This design was run with modified .lib files in place of the original ASAP7 PDK's. Gate delays, capacitances and power were changed (see the excerpt below), so these are not the results of the original ASAP7. The PDK's .lef, .gds and wire RC files are unchanged.

**src/rtl/lsu_apb_master.sv**
```systemverilog
// Load/store unit to APB master bridge: formats RISC-V loads/stores into APB transfers.
// Optional macro APB_TIMEOUT_EN aborts an ACCESS phase after TIMEOUT_CYCLES wait cycles.
module lsu_apb_master #(
  parameter int TIMEOUT_CYCLES = 16
) (
  input  logic        clk,
  input  logic        rst_n,
  input  logic        req_valid,
  output logic        req_ready,
  input  logic        req_write,
  input  logic [31:0] req_addr,
  input  logic [31:0] req_wdata,
  input  logic [2:0]  req_funct3,
  output logic        rsp_valid,
  output logic [31:0] rsp_rdata,
  output logic        rsp_err,
  output logic        busy,
  output logic [31:0] paddr,
  output logic        psel,
  output logic        penable,
  output logic        pwrite,
  output logic [31:0] pwdata,
  output logic [3:0]  pstrb,
  input  logic [31:0] prdata,
  input  logic        pready,
  input  logic        pslverr
);

  typedef enum logic [1:0] {IDLE, SETUP, ACCESS, DONE} state_t;

  state_t      state, next_state;
  logic [2:0]  funct3_q;
  logic [1:0]  off_q;
  logic        accept, illegal, misaligned, req_bad, timeout_hit;
  logic [31:0] store_data, load_data;
  logic [3:0]  store_strb;
  logic [7:0]  ld_byte;
  logic [15:0] ld_half;

  assign accept    = req_valid && (state == IDLE);
  assign req_ready = (state == IDLE);
  assign busy      = (state != IDLE) || req_valid;
  assign psel      = (state == SETUP) || (state == ACCESS);
  assign penable   = (state == ACCESS);

  always_comb begin
    illegal = 1'b0;
    if (req_write)
      illegal = req_funct3[2] || (req_funct3[1:0] == 2'b11);
    else
      illegal = (req_funct3 == 3'b011) || (req_funct3[2:1] == 2'b11);
  end

  assign misaligned = ((req_funct3[1:0] == 2'b01) && req_addr[0]) ||
                      ((req_funct3[1:0] == 2'b10) && (req_addr[1:0] != 2'b00));
  assign req_bad    = illegal || misaligned;

  // Narrow stores are replicated across the word so the strobes alone pick the lanes.
  always_comb begin
    store_data = '0;
    store_strb = '0;
    if (req_write) begin
      case (req_funct3[1:0])
        2'b00: begin
          store_data = {4{req_wdata[7:0]}};
          store_strb = 4'b0001 << req_addr[1:0];
        end
        2'b01: begin
          store_data = {2{req_wdata[15:0]}};
          store_strb = 4'b0011 << req_addr[1:0];
        end
        default: begin
          store_data = req_wdata;
          store_strb = 4'b1111;
        end
      endcase
    end
  end

  assign ld_byte = prdata[{off_q, 3'b000} +: 8];
  assign ld_half = off_q[1] ? prdata[31:16] : prdata[15:0];

  always_comb begin
    load_data = '0;
    case (funct3_q)
      3'b000:  load_data = {{24{ld_byte[7]}}, ld_byte};
      3'b001:  load_data = {{16{ld_half[15]}}, ld_half};
      3'b010:  load_data = prdata;
      3'b100:  load_data = {24'h0, ld_byte};
      3'b101:  load_data = {16'h0, ld_half};
      default: load_data = '0;
    endcase
  end

`ifdef APB_TIMEOUT_EN
  localparam int CNT_W = (TIMEOUT_CYCLES > 1) ? $clog2(TIMEOUT_CYCLES) : 1;
  logic [CNT_W-1:0] wait_cnt;

  // The abort fires on the TIMEOUT_CYCLES-th consecutive stalled ACCESS cycle.
  assign timeout_hit = (state == ACCESS) && !pready &&
                       (wait_cnt == CNT_W'(TIMEOUT_CYCLES - 1));

  always_ff @(posedge clk or negedge rst_n) begin
    if (!rst_n)
      wait_cnt <= '0;
    else if ((state == ACCESS) && !pready && !timeout_hit)
      wait_cnt <= wait_cnt + 1'b1;
    else
      wait_cnt <= '0;
  end
`else
  assign timeout_hit = 1'b0;
`endif

  always_ff @(posedge clk or negedge rst_n) begin
    if (!rst_n) state <= IDLE;
    else        state <= next_state;
  end

  always_comb begin
    next_state = state;
    case (state)
      IDLE:    if (req_valid) next_state = req_bad ? DONE : SETUP;
      SETUP:   next_state = ACCESS;
      ACCESS:  if (pready || timeout_hit) next_state = DONE;
      DONE:    next_state = IDLE;
      default: next_state = IDLE;
    endcase
  end

  always_ff @(posedge clk or negedge rst_n) begin
    if (!rst_n) begin
      funct3_q  <= '0;
      off_q     <= '0;
      paddr     <= '0;
      pwrite    <= 1'b0;
      pwdata    <= '0;
      pstrb     <= '0;
      rsp_valid <= 1'b0;
      rsp_err   <= 1'b0;
      rsp_rdata <= '0;
    end else begin
      if (accept) begin
        funct3_q <= req_funct3;
        off_q    <= req_addr[1:0];
        paddr    <= {req_addr[31:2], 2'b00};
        pwrite   <= req_write;
        pwdata   <= store_data;
        pstrb    <= store_strb;
      end
      rsp_valid <= (next_state == DONE);
      if (accept && req_bad) begin
        rsp_err   <= 1'b1;
        rsp_rdata <= '0;
      end else if ((state == ACCESS) && pready) begin
        rsp_err   <= pslverr;
        rsp_rdata <= (pslverr || pwrite) ? 32'h0 : load_data;
      end else if (timeout_hit) begin
        rsp_err   <= 1'b1;
        rsp_rdata <= '0;
      end
    end
  end

endmodule

```
**config.mk**
```make
export PLATFORM = asap7
export DESIGN_NAME = lsu_apb_master
export DESIGN_NICKNAME = d
export VERILOG_FILES = /design/src/rtl/lsu_apb_master.sv
export SDC_FILE = /design/constraint.sdc
export NUM_CORES = 1
export LEC_CHECK = 0
export BC_NLDM_LIB_FILES = /design/modified/asap7sc7p5t_AO_RVT_FF_nldm_211120.lib /design/modified/asap7sc7p5t_INVBUF_RVT_FF_nldm_220122.lib /design/modified/asap7sc7p5t_OA_RVT_FF_nldm_211120.lib /design/modified/asap7sc7p5t_SIMPLE_RVT_FF_nldm_211120.lib /design/modified/asap7sc7p5t_SEQ_RVT_FF_nldm_220123.lib
export BUFFER_PORTS_ARGS = -buffer_cell BUFx2_ASAP7_75t_R
export CORE_MARGIN = 1.2
export CORE_UTILIZATION = 52
export CORNER = BC
export CTS_CLUSTER_DIAMETER = 30
export CTS_CLUSTER_SIZE = 28
export DETAILED_ROUTE_END_ITERATION = 7
export HOLD_SLACK_MARGIN = 15.0
export PLACE_DENSITY = 0.82
export RECOVER_POWER = 50
export SLEW_MARGIN = 20
export SYNTH_ARGS = -nofsm -noshare
export SYNTH_HDL_FRONTEND = slang
export SYNTH_SLANG_ARGS = --single-unit
```
**constraint.sdc**
```tcl
# times in ps, capacitances in fF
create_clock -name clk -period 190 [get_ports clk]
set_clock_uncertainty 15 [all_clocks]
set_input_delay 19 -clock clk [delete_from_list [all_inputs] [get_ports clk]]
set_output_delay 19 -clock clk [all_outputs]
set_load 10 [all_outputs]
```
**asap7_excerpts/config.mk**
```make
# From asap7/config.mk (excerpt)
# The design's config.mk overrides what is set with ?=.
export DONT_USE_CELLS          = *x1p*_ASAP7* *xp*_ASAP7*
export DONT_USE_CELLS          += SDF* ICG*
export PLACE_DENSITY ?= 0.60
export MIN_ROUTING_LAYER       ?= M2
export MIN_CLK_ROUTING_LAYER   ?= M4
export MAX_ROUTING_LAYER       ?= M7
```
**asap7_excerpts/tech.lef**
```lef
# From asap7/lef/asap7_tech_1x_201209.lef (excerpt)
LAYER M1
  TYPE ROUTING ;
  DIRECTION VERTICAL ;
  PITCH 0.036 ;
  WIDTH 0.018 ;
END M1
LAYER M2
  TYPE ROUTING ;
  DIRECTION HORIZONTAL ;
  WIDTH 0.018 ;
  PITCH 0.045 0.036 ;
END M2
LAYER M3
  TYPE ROUTING ;
  DIRECTION VERTICAL ;
  PITCH 0.036 ;
  WIDTH 0.018 ;
END M3
LAYER M4
  TYPE ROUTING ;
  DIRECTION HORIZONTAL ;
  PITCH 0.048 ;
  WIDTH 0.024 ;
END M4
LAYER M5
  TYPE ROUTING ;
  DIRECTION VERTICAL ;
  PITCH 0.048 ;
  WIDTH 0.024 ;
END M5
LAYER M6
  TYPE ROUTING ;
  DIRECTION HORIZONTAL ;
  PITCH 0.064 ;
  WIDTH 0.032 ;
END M6
LAYER M7
  TYPE ROUTING ;
  DIRECTION VERTICAL ;
  PITCH 0.064 ;
  WIDTH 0.032 ;
  TYPE ROUTING ;
  DIRECTION VERTICAL ;
END M7
# From asap7/lef/asap7sc7p5t_28_R_1x_220121a.lef (excerpt)
SITE asap7sc7p5t
  CLASS CORE ;
  SIZE 0.054 BY 0.270 ;
END asap7sc7p5t
```
**asap7_excerpts/setRC.tcl**
```tcl
# From asap7/setRC.tcl (excerpt)
# kohm/um and fF/um, for estimates until the routed wires are extracted.
set_layer_rc -layer M2 -resistance 4.62311E-02 -capacitance 1.84542E-01
set_layer_rc -layer M3 -resistance 3.63251E-02 -capacitance 1.53955E-01
set_layer_rc -layer M4 -resistance 2.03083E-02 -capacitance 1.89434E-01
set_layer_rc -layer M5 -resistance 1.93005E-02 -capacitance 1.71593E-01
set_layer_rc -layer M6 -resistance 1.18619E-02 -capacitance 1.76146E-01
set_layer_rc -layer M7 -resistance 1.25311E-02 -capacitance 1.47030E-01
set_wire_rc -signal -resistance 3.23151E-02 -capacitance 1.73323E-01
set_wire_rc -clock -resistance 5.13971E-02 -capacitance 1.44549E-01
```
**asap7_excerpts/modified/cells.lib**
```liberty
/* modified .lib (not the original values) */
/* An excerpt, not the whole library; the values are the modified ones that the flow read. Cells:
   for some kinds of gate, the type with the most total area after synthesis (run 1). Some cells of
   the worst setup path after synthesis (run 1) are included. Delay tables are given for some arcs
   of that path, cut to the rows and columns near its slews and loads. Of an arc's conditions, only
   those that set its delay on the path are kept. Further tables are examples, with their first few
   index points only. Units and nominal conditions, the same in each file, are given once.
   Everything else is left out. */
/* /design/modified/asap7sc7p5t_AO_RVT_FF_nldm_211120.lib (modified) */
library (asap7sc7p5t_AO_RVT_FF_nldm_211120) {
  delay_model : table_lookup;
  capacitive_load_unit (1,ff);
  leakage_power_unit : "1pW";
  time_unit : "1ps";
  voltage_unit : "1V";
  nom_voltage : 0.77;
  lu_table_template (delay_template_7x7_x1) {
    variable_1 : input_net_transition;
    variable_2 : total_output_net_capacitance;
  }
  power_lut_template (power_template_7x7_x1) {
    variable_1 : input_transition_time;
    variable_2 : total_output_net_capacitance;
  }
  cell (AO21x1_ASAP7_75t_R) {
    area : 0.08748;
    leakage_power () {
      value : 48.3889;
    }
    pin (Y) {
      direction : output;
      function : "(A1 * A2) + (B)";
      internal_power () {
        related_pin : "B";
        when : "(!A1 * !A2)";
        rise_power (power_template_7x7_x1) {
          index_1 ("5, 10, 20");
          index_2 ("0.72, 1.44");
          values ( \
            "0.134528, 0.140857", \
            "0.128069, 0.133276", \
            "0.124286, 0.129007" \
          );
        }
      }
    }
    pin (A1) {
      direction : input;
      capacitance : 0.446406;
    }
    pin (A2) {
      direction : input;
      capacitance : 0.456605;
    }
    pin (B) {
      direction : input;
      capacitance : 0.456813;
    }
  }
  cell (AO221x1_ASAP7_75t_R) {
    area : 0.1458;
    pin (Y) {
      direction : output;
      function : "(A1 * A2) + (B1 * B2) + (C)";
      timing () {
        related_pin : "C";
        timing_sense : positive_unate;
        timing_type : combinational;
        when : "(A1 * !A2 * !B1 * !B2)";
        cell_rise (delay_template_7x7_x1) {
          index_1 ("5, 10");
          index_2 ("0.72, 1.44");
          values ( \
            "8.49284, 9.90429", \
            "9.52037, 10.9294" \
          );
        }
      }
    }
    pin (A1) {
      direction : input;
      capacitance : 0.377567;
    }
    pin (A2) {
      direction : input;
      capacitance : 0.352953;
    }
    pin (B1) {
      direction : input;
      capacitance : 0.410713;
    }
    pin (B2) {
      direction : input;
      capacitance : 0.387062;
    }
    pin (C) {
      direction : input;
      capacitance : 0.384777;
    }
  }
}
/* /design/modified/asap7sc7p5t_INVBUF_RVT_FF_nldm_220122.lib (modified) */
library (asap7sc7p5t_INVBUF_RVT_FF_nldm_211120) {
  lu_table_template (delay_template_7x7_x1) {
    variable_1 : input_net_transition;
    variable_2 : total_output_net_capacitance;
  }
  cell (BUFx2_ASAP7_75t_R) {
    area : 0.0729;
    leakage_power () {
      value : 77.411;
    }
    pin (Y) {
      direction : output;
      function : "A";
    }
    pin (A) {
      direction : input;
      capacitance : 0.594353;
    }
  }
  cell (BUFx3_ASAP7_75t_R) {
    area : 0.08748;
    pin (Y) {
      direction : output;
      function : "A";
      timing () {
        related_pin : "A";
        timing_sense : positive_unate;
        timing_type : combinational;
        cell_rise (delay_template_7x7_x1) {
          index_1 ("5, 10");
          index_2 ("1.44, 2.88, 5.76");
          values ( \
            "8.58333, 9.82032, 11.9647", \
            "9.71457, 10.9354, 13.0717" \
          );
        }
      }
    }
    pin (A) {
      direction : input;
      capacitance : 0.714318;
    }
  }
  cell (BUFx6f_ASAP7_75t_R) {
    area : 0.1458;
    pin (Y) {
      direction : output;
      function : "A";
      timing () {
        related_pin : "A";
        timing_sense : positive_unate;
        timing_type : combinational;
        cell_rise (delay_template_7x7_x1) {
          index_1 ("10, 20");
          index_2 ("2.88, 5.76");
          values ( \
            "9.43885, 10.6895", \
            "11.3149, 12.5801" \
          );
        }
      }
    }
    pin (A) {
      direction : input;
      capacitance : 1.37315;
    }
  }
  cell (INVx1_ASAP7_75t_R) {
    area : 0.04374;
    leakage_power () {
      value : 32.9424;
    }
    pin (Y) {
      direction : output;
      function : "!A";
    }
    pin (A) {
      direction : input;
      capacitance : 0.74525;
    }
  }
  cell (INVx2_ASAP7_75t_R) {
    area : 0.05832;
    pin (Y) {
      direction : output;
      function : "!A";
      timing () {
        related_pin : "A";
        timing_sense : negative_unate;
        timing_type : combinational;
        cell_rise (delay_template_7x7_x1) {
          index_1 ("20, 40");
          index_2 ("1.44, 2.88");
          values ( \
            "7.02011, 9.57347", \
            "9.3313, 12.7084" \
          );
        }
      }
    }
    pin (A) {
      direction : input;
      capacitance : 1.43929;
    }
  }
}
/* /design/modified/asap7sc7p5t_OA_RVT_FF_nldm_211120.lib (modified) */
library (asap7sc7p5t_OA_RVT_FF_nldm_211120) {
  lu_table_template (delay_template_7x7_x1) {
    variable_1 : input_net_transition;
    variable_2 : total_output_net_capacitance;
  }
  cell (OA21x2_ASAP7_75t_R) {
    area : 0.10206;
    leakage_power () {
      value : 56.8286;
    }
    pin (Y) {
      direction : output;
      function : "(A1 * B) + (A2 * B)";
      timing () {
        related_pin : "A1";
        timing_sense : positive_unate;
        timing_type : combinational;
        cell_rise (delay_template_7x7_x1) {
          index_1 ("5, 10");
          index_2 ("1.44, 2.88, 5.76");
          values ( \
            "13.7287, 15.95, 19.7548", \
            "15.0115, 17.2333, 21.0352" \
          );
        }
      }
    }
    pin (A1) {
      direction : input;
      capacitance : 0.500869;
    }
    pin (A2) {
      direction : input;
      capacitance : 0.525277;
    }
    pin (B) {
      direction : input;
      capacitance : 0.51542;
    }
  }
}
/* /design/modified/asap7sc7p5t_SIMPLE_RVT_FF_nldm_211120.lib (modified) */
library (asap7sc7p5t_SIMPLE_RVT_FF_nldm_250407) {
  lu_table_template (delay_template_7x7) {
    variable_1 : input_net_transition;
    variable_2 : total_output_net_capacitance;
  }
  power_lut_template (power_template_7x7) {
    variable_1 : input_transition_time;
    variable_2 : total_output_net_capacitance;
  }
  cell (AND2x2_ASAP7_75t_R) {
    area : 0.08748;
    cell_leakage_power : 53.0059;
    leakage_power () {
      value : 53.0059;
    }
    pin (Y) {
      direction : output;
      function : "(A * B)";
      internal_power () {
        related_pin : "B";
        rise_power (power_template_7x7) {
          index_1 ("5, 10");
          index_2 ("1.44, 2.88, 5.76");
          values ( \
            "0.664095, 0.686272, 0.707617", \
            "0.654053, 0.673438, 0.696943" \
          );
        }
      }
    }
    pin (A) {
      direction : input;
      capacitance : 0.503319;
    }
    pin (B) {
      direction : input;
      capacitance : 0.51354;
    }
  }
  cell (AND3x4_ASAP7_75t_R) {
    area : 0.20412;
    pin (Y) {
      direction : output;
      function : "(A * B * C)";
      timing () {
        related_pin : "A";
        timing_sense : positive_unate;
        timing_type : combinational;
        cell_rise (delay_template_7x7) {
          index_1 ("10, 20");
          index_2 ("2.88, 5.76");
          values ( \
            "17.843, 20.4399", \
            "20.2786, 22.865" \
          );
        }
      }
      timing () {
        related_pin : "C";
        timing_sense : positive_unate;
        timing_type : combinational;
        cell_rise (delay_template_7x7) {
          index_1 ("10, 20");
          index_2 ("2.88, 5.76, 11.52");
          values ( \
            "19.059, 21.6583, 25.9675", \
            "20.3062, 22.9027, 27.21" \
          );
        }
      }
    }
    pin (A) {
      direction : input;
      capacitance : 0.965881;
    }
    pin (B) {
      direction : input;
      capacitance : 0.926232;
    }
    pin (C) {
      direction : input;
      capacitance : 0.957809;
    }
  }
  cell (NAND2x1_ASAP7_75t_R) {
    area : 0.08748;
    cell_leakage_power : 56.2276;
    leakage_power () {
      value : 56.2276;
    }
    pin (Y) {
      direction : output;
      function : "(!A) + (!B)";
      timing () {
        related_pin : "A";
        timing_sense : negative_unate;
        timing_type : combinational;
        cell_rise (delay_template_7x7) {
          index_1 ("5, 10");
          index_2 ("0.72, 1.44, 2.88");
          values ( \
            "5.19581, 6.53732, 9.14503", \
            "6.29397, 7.64349, 10.269" \
          );
        }
      }
    }
    pin (A) {
      direction : input;
      capacitance : 0.798445;
    }
    pin (B) {
      direction : input;
      capacitance : 0.799607;
    }
  }
  cell (NOR2x1_ASAP7_75t_R) {
    area : 0.08748;
    cell_leakage_power : 38.5332;
    leakage_power () {
      value : 38.5332;
    }
    pin (Y) {
      direction : output;
      function : "(!A * !B)";
      timing () {
        related_pin : "A";
        timing_sense : negative_unate;
        timing_type : combinational;
        cell_rise (delay_template_7x7) {
          index_1 ("5, 10");
          index_2 ("0.72, 1.44");
          values ( \
            "7.34494, 9.38989", \
            "8.66425, 10.7745" \
          );
        }
      }
    }
    pin (A) {
      direction : input;
      capacitance : 1.11123;
    }
    pin (B) {
      direction : input;
      capacitance : 1.12627;
    }
  }
  cell (OR2x2_ASAP7_75t_R) {
    area : 0.08748;
    cell_leakage_power : 49.1275;
    leakage_power () {
      value : 49.1275;
    }
    pin (Y) {
      direction : output;
      function : "(A) + (B)";
      timing () {
        related_pin : "A";
        timing_sense : positive_unate;
        timing_type : combinational;
        cell_rise (delay_template_7x7) {
          index_1 ("5, 10");
          index_2 ("1.44, 2.88, 5.76");
          values ( \
            "9.71292, 11.3145, 14.1379", \
            "10.7742, 12.3716, 15.2003" \
          );
        }
      }
    }
    pin (A) {
      direction : input;
      capacitance : 0.493742;
    }
    pin (B) {
      direction : input;
      capacitance : 0.491956;
    }
  }
  cell (TIEHIx1_ASAP7_75t_R) {
    area : 0.04374;
    cell_leakage_power : 0.847549;
    leakage_power () {
      value : 0.847549;
    }
    pin (H) {
      direction : output;
      function : "1";
    }
  }
  cell (XOR2x2_ASAP7_75t_R) {
    area : 0.16038;
    cell_leakage_power : 94.632;
    leakage_power () {
      value : 94.632;
    }
    pin (Y) {
      direction : output;
      function : "(A * !B) + (!A * B)";
      timing () {
        related_pin : "A";
        timing_sense : non_unate;
        timing_type : combinational;
        cell_rise (delay_template_7x7) {
          index_1 ("5, 10, 20");
          index_2 ("1.44, 2.88, 5.76");
          values ( \
            "19.7156, 21.9221, 25.6782", \
            "20.9679, 23.178, 26.9333", \
            "23.1459, 25.3578, 29.1156" \
          );
        }
      }
    }
    pin (A) {
      direction : input;
      capacitance : 0.716995;
    }
    pin (B) {
      direction : input;
      capacitance : 0.778853;
    }
  }
}
/* /design/modified/asap7sc7p5t_SEQ_RVT_FF_nldm_220123.lib (modified) */
library (asap7sc7p5t_SEQ_RVT_FF_nldm_220123) {
  lu_table_template (delay_template_7x7) {
    variable_1 : input_net_transition;
    variable_2 : total_output_net_capacitance;
  }
  power_lut_template (passive_power_template_7x1) {
    variable_1 : input_transition_time;
  }
  cell (DFFASRHQNx1_ASAP7_75t_R) {
    area : 0.37908;
    leakage_power () {
      value : 137.283;
    }
    pin (QN) {
      direction : output;
      function : "IQN";
      timing () {
        related_pin : "CLK";
        timing_sense : non_unate;
        timing_type : rising_edge;
        cell_fall (delay_template_7x7) {
          index_1 ("5, 10");
          index_2 ("1.44, 2.88, 5.76");
          values ( \
            "35.9922, 41.6134, 50.187", \
            "37.3603, 42.9821, 51.5532" \
          );
        }
      }
    }
    pin (CLK) {
      direction : input;
      capacitance : 0.508184;
      internal_power () {
        when : "(!D * !RESETN * !SETN * !QN)";
        rise_power (passive_power_template_7x1) {
          index_1 ("5, 10");
          values ( \
            "0.31443, 0.30988" \
          );
        }
      }
    }
    pin (D) {
      direction : input;
      capacitance : 0.629663;
    }
    pin (RESETN) {
      direction : input;
      capacitance : 0.810938;
    }
    pin (SETN) {
      direction : input;
      capacitance : 1.1761;
    }
    ff (IQN,IQNN) {
      clear : "!SETN";
      clocked_on : "CLK";
      next_state : "!D";
      preset : "!RESETN";
    }
  }
}
```
Results with the modified .lib:
# The excerpt's cells in the synthesized netlist (run 1)

Cells by type:

| cell             | number | area (um^2) |
|---|---|---|
| DFFASRHQNx1      | 108    | 40.941 |
| AO21x1           | 108    | 9.448 |
| AND2x2           | 66     | 5.774 |
| INVx1            | 114    | 4.986 |
| AO221x1          | 18     | 2.624 |
| BUFx2            | 36     | 2.624 |
| OA21x2           | 16     | 1.633 |
| BUFx3            | 14     | 1.225 |
| OR2x2            | 12     | 1.050 |
| AND3x4           | 2      | 0.408 |
| NOR2x1           | 3      | 0.262 |
| XOR2x2           | 1      | 0.160 |
| BUFx6f           | 1      | 0.146 |
| NAND2x1          | 1      | 0.087 |
| INVx2            | 1      | 0.058 |
| TIEHIx1          | 1      | 0.044 |
| other types (13) | 80     | 9.667 |
| all cells        | 582    | 81.138 |

# Slew, load and delay along the worst setup path after synthesis (run 1)

Ideal clock, no wire load.

Kind: register to register
Clock arrival at the launching flip-flop: 0.0 ps

Arcs:

| cell        | arc       | edge in and out | input slew (ps) | load (fF) | cell delay (ps) | output arrival (ps) |
|---|---|---|---|---|---|---|
| DFFASRHQNx1 | CLK -> QN | rise -> fall    | 0.0             | 3.72      | 42.7            | 42.7 |
| INVx2       | A -> Y    | fall -> rise    | 27.4            | 2.03      | 9.0             | 51.8 |
| AND3x4      | A -> Y    | rise -> rise    | 10.8            | 4.16      | 19.2            | 71.0 |
| AND3x4      | C -> Y    | rise -> rise    | 11.2            | 3.95      | 20.2            | 91.1 |
| AND5x2      | E -> Y    | rise -> rise    | 10.7            | 3.65      | 29.4            | 120.6 |
| BUFx6f      | A -> Y    | rise -> rise    | 16.5            | 3.79      | 11.1            | 131.7 |
| AO221x1     | C -> Y    | rise -> rise    | 5.5             | 0.71      | 8.6             | 140.2 |
| BUFx3       | A -> Y    | rise -> rise    | 6.7             | 0.63      | 8.3             | 148.5 |

Arrival time: 148.5 ps
Required time: 162.2 ps
Setup slack: 13.7 ps

Results with the modified .lib:
==> flow_metrics.env, run 1 <==
export IMPL_hold_class="in -> reg"
export IMPL_clockBufferDepth=2
export IMPL_hold_ws_ps=-3.53
export IMPL_io_pins=212
export IMPL_routedWlPerCell_um=2.23
export IMPL_rows=45
export IMPL_cts_resized=0
export IMPL_fillers=490
export IMPL_start_util_pct=53.8
export IMPL_vias=9211
export IMPL_track_usage_pct=12.6
export IMPL_slowest_stage="DFFASRHQNx1"
export IMPL_grt_pass1_wl_um=3640
export IMPL_crit_buf_inv=1
export IMPL_synthCells=582
export IMPL_clk_latency_ps=37
export IMPL_maxClockFrequency_ghz=5.30
export IMPL_synthSimpleGateAreaFrac_pct=12.9
export IMPL_timing_rr_end="rsp_rdata[25]"
export IMPL_drt_wl_total_um=3100
export IMPL_yosysTopAreaCell="DFFASRHQNx1"
export IMPL_setup_violations=0
export IMPL_regArea_um2=40.9
export IMPL_cp_required_ps=200
export IMPL_period_minus_slack_ps=189
export IMPL_m2_length_um=794
export IMPL_dp_cells=951
export IMPL_fin_util_pct=88.8
export IMPL_failed_checks="hold timing"
export IMPL_numCtsBuffers=9
export IMPL_yosysTopAreaCellShare_pct=50.5
export IMPL_multi_input_area_um2=31.1
export IMPL_via_per_inst=6.60
export IMPL_ys_top_cells_by_area="DFFASRHQNx1 (50%), AO21x1 (12%), AND2x2 (7.1%), INVx1 (6.1%), AO221x1 (3.2%)"
export IMPL_min_delay_worst_endpoint="pwdata[10]"
export IMPL_yosysSeqAreaShare_pct=50.5
export IMPL_peakVddDrop_uv=12500
export IMPL_hold_viol_final=3
export IMPL_synth_cell_types=29
export IMPL_arrival_ps=198
export IMPL_core_um2=151
export IMPL_ff2ff_setup_slack_ps=1
export IMPL_clockRootBuffer="BUFx4"
export IMPL_m4_length_um=463
export IMPL_die_w_um=14.9
export IMPL_r2r_start="state[0]"
export IMPL_synth_comb_area_leader="compound AO/OA/AOI/OAI gates"
export IMPL_cp_start_kind="flop"
export IMPL_io_buffers=209
export IMPL_ys_warn_count=1
export IMPL_drc=0
export IMPL_grt_overflow=0
export IMPL_path_max_fanout=16
export IMPL_final_cells=1395
export IMPL_synth_seq_cells=108
export IMPL_crit_type="reg -> reg"
export IMPL_syn_area_um2=81.1
export IMPL_drt_antenna_violating_nets=0
export IMPL_clock_sinks=108
export IMPL_maxSlewHeadroom_pct=70.0
export IMPL_finalMaxSlewViolations=0
export IMPL_path_cells="AND3x4 > AND3x4 > AND5x2 > AO221x1 > BUFx2"
export IMPL_final_cell_mix="BUFx2 (640), INVx1 (114), AO21x1 (108), DFFASRHQNx1 (108), TIEHIx1 (108)"
export IMPL_worstHoldStart="req_wdata[10]"
export IMPL_slowest_delay_ps=50
export IMPL_die_y_um=14.9
export IMPL_status="complete, but fails checks"
export IMPL_layout_commonest_cell="BUFx2"
export IMPL_dieArea_um2=222
export IMPL_final_layout_size_suffix_gt1_share_pct=59.8
export IMPL_dp_hpwl_um=1530
export IMPL_gp_congestion=0.618
export IMPL_cp_end_kind="flop"
export IMPL_synth_compound_area_share_pct=25.2
export IMPL_cts_tree="built"
export IMPL_min_path_cells=5
export IMPL_finalCritPeriodShare_pct=99.2
export IMPL_antenna_cells=0
export IMPL_p_leak_uw=0.0527
export IMPL_r2r_cells=5
export IMPL_path_clk_slew_ps=17
export IMPL_power_density_nw_per_um2=46500
export IMPL_grt_max_degree=42
export IMPL_htreeDepth=3
export IMPL_avgSynthCellArea_um2=0.139
export IMPL_synth_xor_xnor_area_share_pct=0.198
export IMPL_crit_family="simple AND/OR/NAND/NOR gates"
export IMPL_syn2layout_area_growth_pct=65.2
export IMPL_route_m3_wl_um=1660
export IMPL_drt_iter0_markers=313
export IMPL_crit_top_cell="AND3x4"
export IMPL_drt_first_pass_iters=4
export IMPL_synth_fa_ha_area_share_pct=0
export IMPL_worstMarginPinSlew_ps=95.9
export IMPL_max_cap_viol_count=0
export IMPL_layout_nets=1406
export IMPL_grt_pass1_vias=7160
[where the power goes]
group,leakage [uW],switching [uW],internal (uW)
logic,0.0429,2440,1810
clock network,0.00130,297,266
registers,0.00846,170,1250
[worst max path at each step]
stage	end	startpoint	cells after the start
3_3_place_gp	rsp_rdata[26]	state[1]	5
2_1_floorplan	rsp_rdata[21]	state[1]	7
4_1_cts	rsp_rdata[24]	state[1]	6
3_5_place_dp	rsp_rdata[24]	state[1]	5
5_1_grt	rsp_rdata[25]	state[0]	5
6_report	rsp_rdata[25]	state[0]	5
[stage by stage]
stage	TNS [ps]	total power, uW	cell area, um2	worst slack [ps]
finish	0	6230	134	1.43
global route	-0.125	6360	134	-0.0827
CTS	0	5650	117	3.63
detailed placement	0	4740	101	15.9
global placement	0	4710	101	19.4
floorplan	0	4090	85.9	13.7
[Yosys cell counts]
cell and instances:
AOI22x1 8, NOR2x1 3, AOI211x1 2, NAND2x1 1, AO21x1 108, TIEHIx1 1
INVx1 114, OA21x2 16, AO222x2 7, BUFx3 14, OR3x1 3, AND2x2 66
BUFx6f 1, INVx2 1, OR2x2 12, DFFASRHQNx1 108, TIELOx1 1, OR5x1 2
OA211x2 8, AND3x4 2, AND5x2 1, AO221x1 18, AND4x1 1, OR4x1 1
AOI21x1 8, XOR2x2 1, AND3x1 22, BUFx2 36, AO22x1 16
[layer usage]
| metal | global-route usage [%] | vias to the layer above |
|---|---|---|
| M1 | - | 3230 |
| M2 | 27.0 | 4644 |
| M3 | 25.8 | 1133 |
| M4 | 4.83 | 198 |
| M5 | 4.01 | 4 |
| M6 | 0 | 2 |
| M7 | 0 | - |
[registers in the layout (all words and copies together), names as in the netlist]
signal	count
pstrb	4
rsp_valid	1
rsp_rdata	32
pwdata	32
pwrite	1
rsp_err	1
funct3_q	3
off_q	2
state	2
paddr	30
[cells by family after synthesis]
logic type	after synthesis
and+or+nand+nor	114
AOI/OAI and AO/OA	191
buffers and inverters	166
other	2
xor gates and xnor gates	1
DFF	108
[repair_timing]
action,in CTS,in global routing
hold buffers,195,233
setup buffers,0,1
endpoints found under the hold margin,176,94
setup endpoints to repair,0,14
[area by class of cell]
type | instances | share of cell area [%]
Tap cell | 90 | 1.96
Clock buffer | 12 | 1.19
Tie cell | 110 | 3.59
Inverter | 115 | 3.76
Multi-Input combinational cell | 306 | 23.2
Sequential cell | 108 | 30.5
Timing Repair Buffer | 651 | 35.6
Clock inverter | 3 | 0.152
[worst register-to-register path: stages, from the launching register on]
cell         delay (ps)
DFFASRHQNx1          50
AND3x4               25
AND3x4               23
AND5x2               38
AO221x1              15
BUFx2                10
Power figures use the tool's default switching activity.
==> run 2, diff against run 1 <==
CELL_PAD_IN_SITES_DETAIL_PLACEMENT = 1   (was unset)
CELL_PAD_IN_SITES_GLOBAL_PLACEMENT = 2   (was unset)
CORE_UTILIZATION = 33   (was 52)
PLACE_DENSITY = unset   (was 0.82)
PLACE_DENSITY_LB_ADDON = 0.1   (was unset)
Results with the modified .lib:
==> run 2 against run 1 <==
Net effect: the flow still finishes with violations (hold timing); non-clock buffer count is 12 higher; cell count is 2.7% higher; hold slack worse by 1.2 ps; combinational power is 4% lower; design area is 1.1% higher; first-iteration DRC count is 43% lower; critical path depth is 2 higher; fmax is 1.5% higher; worst setup slack better by 2.8 ps; critical path type unchanged; critical endpoint is now pwdata[28].
==> flow_metrics.env, run 2 (synthesis gave the netlist of run 1 again) <==
export IMPL_io_pins=212
export IMPL_finalMaxSlewViolations=0
export IMPL_routedWlPerCell_um=2.11
export IMPL_gp_congestion=0.534
export IMPL_htreeDepth=3
export IMPL_rsz0062_at_grt="no"
export IMPL_p_leak_uw=0.0525
export IMPL_finalCritPeriodShare_pct=97.8
export IMPL_grt_max_degree=55
export IMPL_cp_end_kind="flop"
export IMPL_clockRootBuffer="BUFx4"
export IMPL_tns_ps=0
export IMPL_dpl_instance_area_um2=102
export IMPL_setup_violations=0
export IMPL_track_usage_pct=9.35
export IMPL_fin_area_um2=135
export IMPL_final_layout_size_suffix_gt1_share_pct=60.2
export IMPL_status="complete, but fails checks"
export IMPL_syn2layout_area_growth_pct=67.0
export IMPL_cp_required_ps=201
export IMPL_layout_commonest_cell="BUFx2"
export IMPL_final_cells=1432
export IMPL_period_minus_slack_ps=186
export IMPL_start_util_pct=33.8
export IMPL_via_per_inst=6.03
export IMPL_crit_type="reg -> reg"
export IMPL_antenna_cells=0
export IMPL_final_cell_mix="BUFx2 (654), INVx1 (114), AO21x1 (108), DFFASRHQNx1 (108), TIEHIx1 (108)"
export IMPL_layout_nets=1418
export IMPL_failed_checks="hold timing"
export IMPL_clock_sinks=108
export IMPL_rows=57
export IMPL_drt_first_pass_iters=4
export IMPL_die_y_um=18.1
export IMPL_worstMarginPinSlew_ps=95.5
export IMPL_grt_overflow=0
export IMPL_path_clk_slew_ps=18
export IMPL_hold_class="in -> reg"
export IMPL_max_cap_viol_count=0
export IMPL_drt_wl_total_um=3020
export IMPL_clk_latency_ps=37
export IMPL_cts_resized=0
export IMPL_dp_hpwl_um=1810
export IMPL_reg_top3="pwdata: 32 flops, rsp_rdata: 32 flops, paddr: 30 flops"
export IMPL_maxSlewHeadroom_pct=70.2
export IMPL_cp_start_kind="flop"
export IMPL_io_buffers=209
export IMPL_hold_viol_final=5
export IMPL_power_density_nw_per_um2=44000
export IMPL_hold_ws_ps=-4.74
export IMPL_core_um2=240
export IMPL_drt_antenna_violating_nets=0
export IMPL_numCtsBuffers=9
export IMPL_die_w_um=18.1
export IMPL_layout_setup_ws_ps=4.21
export IMPL_cts_tree="built"
export IMPL_dp_slack_ps=15.1
export IMPL_maxClockFrequency_ghz=5.38
export IMPL_drc=0
export IMPL_vias=8628
export IMPL_grt_pass1_wl_um=3900
export IMPL_grt_pass1_vias=7460
export IMPL_peakVddDrop_uv=13300
export IMPL_arrival_ps=197
export IMPL_drt_iter0_markers=178
export IMPL_dieArea_um2=327
export IMPL_path_max_fanout=20
export IMPL_dp_cells=974
export IMPL_clockBufferDepth=2
==> run 2: changes by cell type in the layout (fill, tap and decap cells not counted), sizes merged <==
cell     previous run  this run
BUF               663       673
CKINVDC             0         1
INV               118       120
==> run 2: timing repair <==
action / 4_1_cts / 5_1_grt
setup buffers: 0 / 1
endpoints found under the setup margin: 0 / 1
hold endpoints to repair: 216 / 105
hold buffers: 202 / 239
==> run 2: path summary, 6_finish.rpt <==
kind | from | slack, ps | cells past startpoint | to
worst min-delay path | req_wdata[13] | -5 | 5 | pwdata[13]
worst max-delay path | state[1] | 4 | 7 | pwdata[28]
worst max register to register | state[1] | 4 | 7 | pwdata[28]
min in group asynchronous | rst_n | 20 | 7 | rsp_valid
worst min register to register | pstrb[2] | 23 | 2 | pstrb[2]
max in group asynchronous | rst_n | 106 | 7 | pwdata[26]
==> run 2: layer usage <==
metal / GRT usage, % / vias to the layer above / wire length [um] / share of wire (%)
M7: 0 / - / 0 / 0
M6: 0 / 0 / 0 / 0
M5: 2.00 / 0 / 90 / 3.0
M4: 3.35 / 117 / 261 / 8.6
M3: 20.1 / 560 / 1650 / 55
M2: 20.1 / 4696 / 1020 / 34
M1: - / 3255 / - / -
==> run 2: critical path: stages (launching register included) <==
cell and delay (ps):
DFFASRHQNx1 45, BUFx3 13, AND3x1 21, AND2x2 28, OA211x2 22, BUFx2 9
AO21x1 7, BUFx2 9
==> run 2: through the flow <==
stage / utilization (%) / total power, uW
2_1_floorplan: - / 4090
3_3_place_gp: 42.3 / 4730
3_5_place_dp: 42.3 / 4760
4_1_cts: 49.2 / 5610
5_1_grt: 56.4 / 6140
6_report: 56.4 / 5960
==> run 2: cell type report <==
| cell class | count | area, um2 |
|---|---|---|
| fillers | 1979 | 105 |
| repair buffers | 663 | 48.5 |
| flip-flops and latches | 108 | 40.9 |
| multi-input cells | 306 | 31.1 |
| inverters | 115 | 5.04 |
| tie cells | 110 | 4.81 |
| well taps | 114 | 3.32 |
| clock buffers | 10 | 0.991 |
| clock inverters | 6 | 0.744 |
==> run 2: where the power goes <==
group	internal (uW)	leakage, uW	switching, uW
Combinational	1710	0.0430	2350
Sequential	1250	0.00846	159
Clock	176	0.00106	316
==> run 3, diff against run 2 <==
REMOVE_ABC_BUFFERS = 1   (was unset)
Results with the modified .lib:
==> run 3 against run 2 <==
Net effect: the flow still finishes with violations (hold timing); sequential cell count unchanged; hold slack gained 1.2 ps; via count is 0.49% higher; clock-buffer cell count up 1; register-to-register slack about the same; fmax fell by 0.21%; die area stayed put; first-iteration DRC count shrank 2.8%; critical endpoint is now paddr[25]; largest power group unchanged.
==> flow_metrics.env, run 3 (synthesis gave the netlist of run 1 again) <==
export IMPL_drt_iter0_markers=173
export IMPL_grt_max_degree=48
export IMPL_vias=8670
export IMPL_fin_area_um2=136
export IMPL_path_clk_slew_ps=19
export IMPL_layout_nets=1419
export IMPL_clk_latency_ps=37
export IMPL_maxSlewHeadroom_pct=67.0
export IMPL_hold_ws_ps=-3.55
export IMPL_p_sw_uw=2830
export IMPL_start_util_pct=33.8
export IMPL_hold_viol_final=4
export IMPL_p_comb_share_pct=67.2
export IMPL_power_density_nw_per_um2=44800
export IMPL_p_leak_uw=0.0530
export IMPL_clockRootBuffer="BUFx4"
export IMPL_switching_share_pct=46.4
export IMPL_core_um2=240
export IMPL_finalMaxSlewViolations=0
export IMPL_die_y_um=18.1
export IMPL_cp_end_kind="flop"
export IMPL_numCtsBuffers=9
export IMPL_final_cell_mix="BUFx2 (653), INVx1 (114), AO21x1 (108), DFFASRHQNx1 (108), TIEHIx1 (108)"
export IMPL_clockBufferDepth=2
export IMPL_syn2layout_area_growth_pct=67.6
export IMPL_reg_top3="pwdata: 32 flops, rsp_rdata: 32 flops, paddr: 30 flops"
export IMPL_clock_sinks=108
export IMPL_drc=0
export IMPL_via_per_inst=6.05
export IMPL_p_seq_share_pct=23.1
export IMPL_gp_congestion=0.539
export IMPL_peakVddDrop_uv=17800
export IMPL_htreeDepth=3
export IMPL_hold_class="in -> reg"
export IMPL_cts_resized=0
export IMPL_dieArea_um2=327
export IMPL_track_usage_pct=9.29
export IMPL_worstMarginPinSlew_ps=106
export IMPL_arrival_ps=197
export IMPL_drt_wl_total_um=2990
export IMPL_max_cap_viol_count=0
export IMPL_rows=57
export IMPL_drt_antenna_violating_nets=0
export IMPL_setup_violations=0
export IMPL_drt_first_pass_iters=4
export IMPL_status="complete, but fails checks"
export IMPL_dpl_instance_area_um2=102
export IMPL_ff2ff_setup_slack_ps=4
export IMPL_die_w_um=18.1
export IMPL_io_pins=212
export IMPL_cp_required_ps=201
export IMPL_tns_ps=0
export IMPL_io_buffers=209
export IMPL_grt_pass1_wl_um=3880
export IMPL_finalCritPeriodShare_pct=98.0
export IMPL_cts_tree="built"
export IMPL_grt_overflow=0
export IMPL_final_layout_size_suffix_gt1_share_pct=60.2
export IMPL_maxClockFrequency_ghz=5.37
export IMPL_clock_power_share_pct=9.7
export IMPL_fillers=1974
export IMPL_p_total_uw=6100
export IMPL_antenna_cells=0
export IMPL_path_max_fanout=47
export IMPL_crit_type="reg -> reg"
export IMPL_dp_hpwl_um=1760
export IMPL_period_minus_slack_ps=186
export IMPL_cp_start_kind="flop"
export IMPL_grt_pass1_vias=7420
export IMPL_routedWlPerCell_um=2.09
export IMPL_failed_checks="hold timing"
export IMPL_p_int_uw=3270
export IMPL_layout_commonest_cell="BUFx2"
-- run 3: what timing repair did --
item                      CTS  global route
hold buffers              200           240
hold endpoints to repair  216           106
setup buffers               0             0
-- run 3: final timing paths --
kind                            cells after the start             to           from
worst max-delay path                                6      paddr[25]       state[0]
worst min-delay path                                5     pwdata[22]  req_wdata[22]
worst max register to register                      6      paddr[25]       state[0]
worst min register to register                      2     pwdata[18]     pwdata[18]
max in group asynchronous                           9     pwdata[13]          rst_n
min in group asynchronous                           8  rsp_rdata[22]          rst_n
-- run 3: routing by layer --
metal | up-vias | global-route usage [%] | wire [um]
M4 | 113 | 3.54 | 281
M7 | - | 0 | 0
M3 | 546 | 19.1 | 1580
M5 | 0 | 2.71 | 104
M1 | 3256 | - | -
M2 | 4755 | 20.1 | 1020
M6 | 0 | 0 | 0
-- run 3: power groups by stage --
stage                     sequential [uW]  combinational, uW  clock, uW
final                                1410               4100        591
after global routing                 1430               4230        624
after CTS                            1410               3700        597
after detailed placement             1430               3350          0
after global placement               1420               3340          0
after floorplan                      1410               2500          0
-- run 3: cell type report --
| cell class | count | area (um2) | share of cell area [%] |
|---|---|---|---|
| well taps | 114 | 3.32 | 2.44 |
| multi-input cells | 306 | 31.1 | 22.8 |
| flip-flops and latches | 108 | 40.9 | 30.1 |
| inverters | 115 | 5.04 | 3.71 |
| clock inverters | 4 | 0.583 | 0.429 |
| clock buffers | 11 | 1.56 | 1.15 |
| tie cells | 110 | 4.81 | 3.54 |
| repair buffers | 664 | 48.7 | 35.8 |
-- run 3: critical path, stage by stage, from the launching register on --
cell and delay (ps):
DFFASRHQNx1 50, AND3x1 27, BUFx6f 14, AND2x2 22, BUFx2 9, AO21x1 6
BUFx2 9
-- run 3: through the flow --
stage                     cells  worst slack (ps)  utilization, %
after floorplan             639             -54.5               -
after global placement      977              17.2            42.5
after detailed placement    977              14.8            42.5
after CTS                  1192              11.6            49.4
after global routing       1432             -1.47            56.6
final                      1432              3.81            56.6
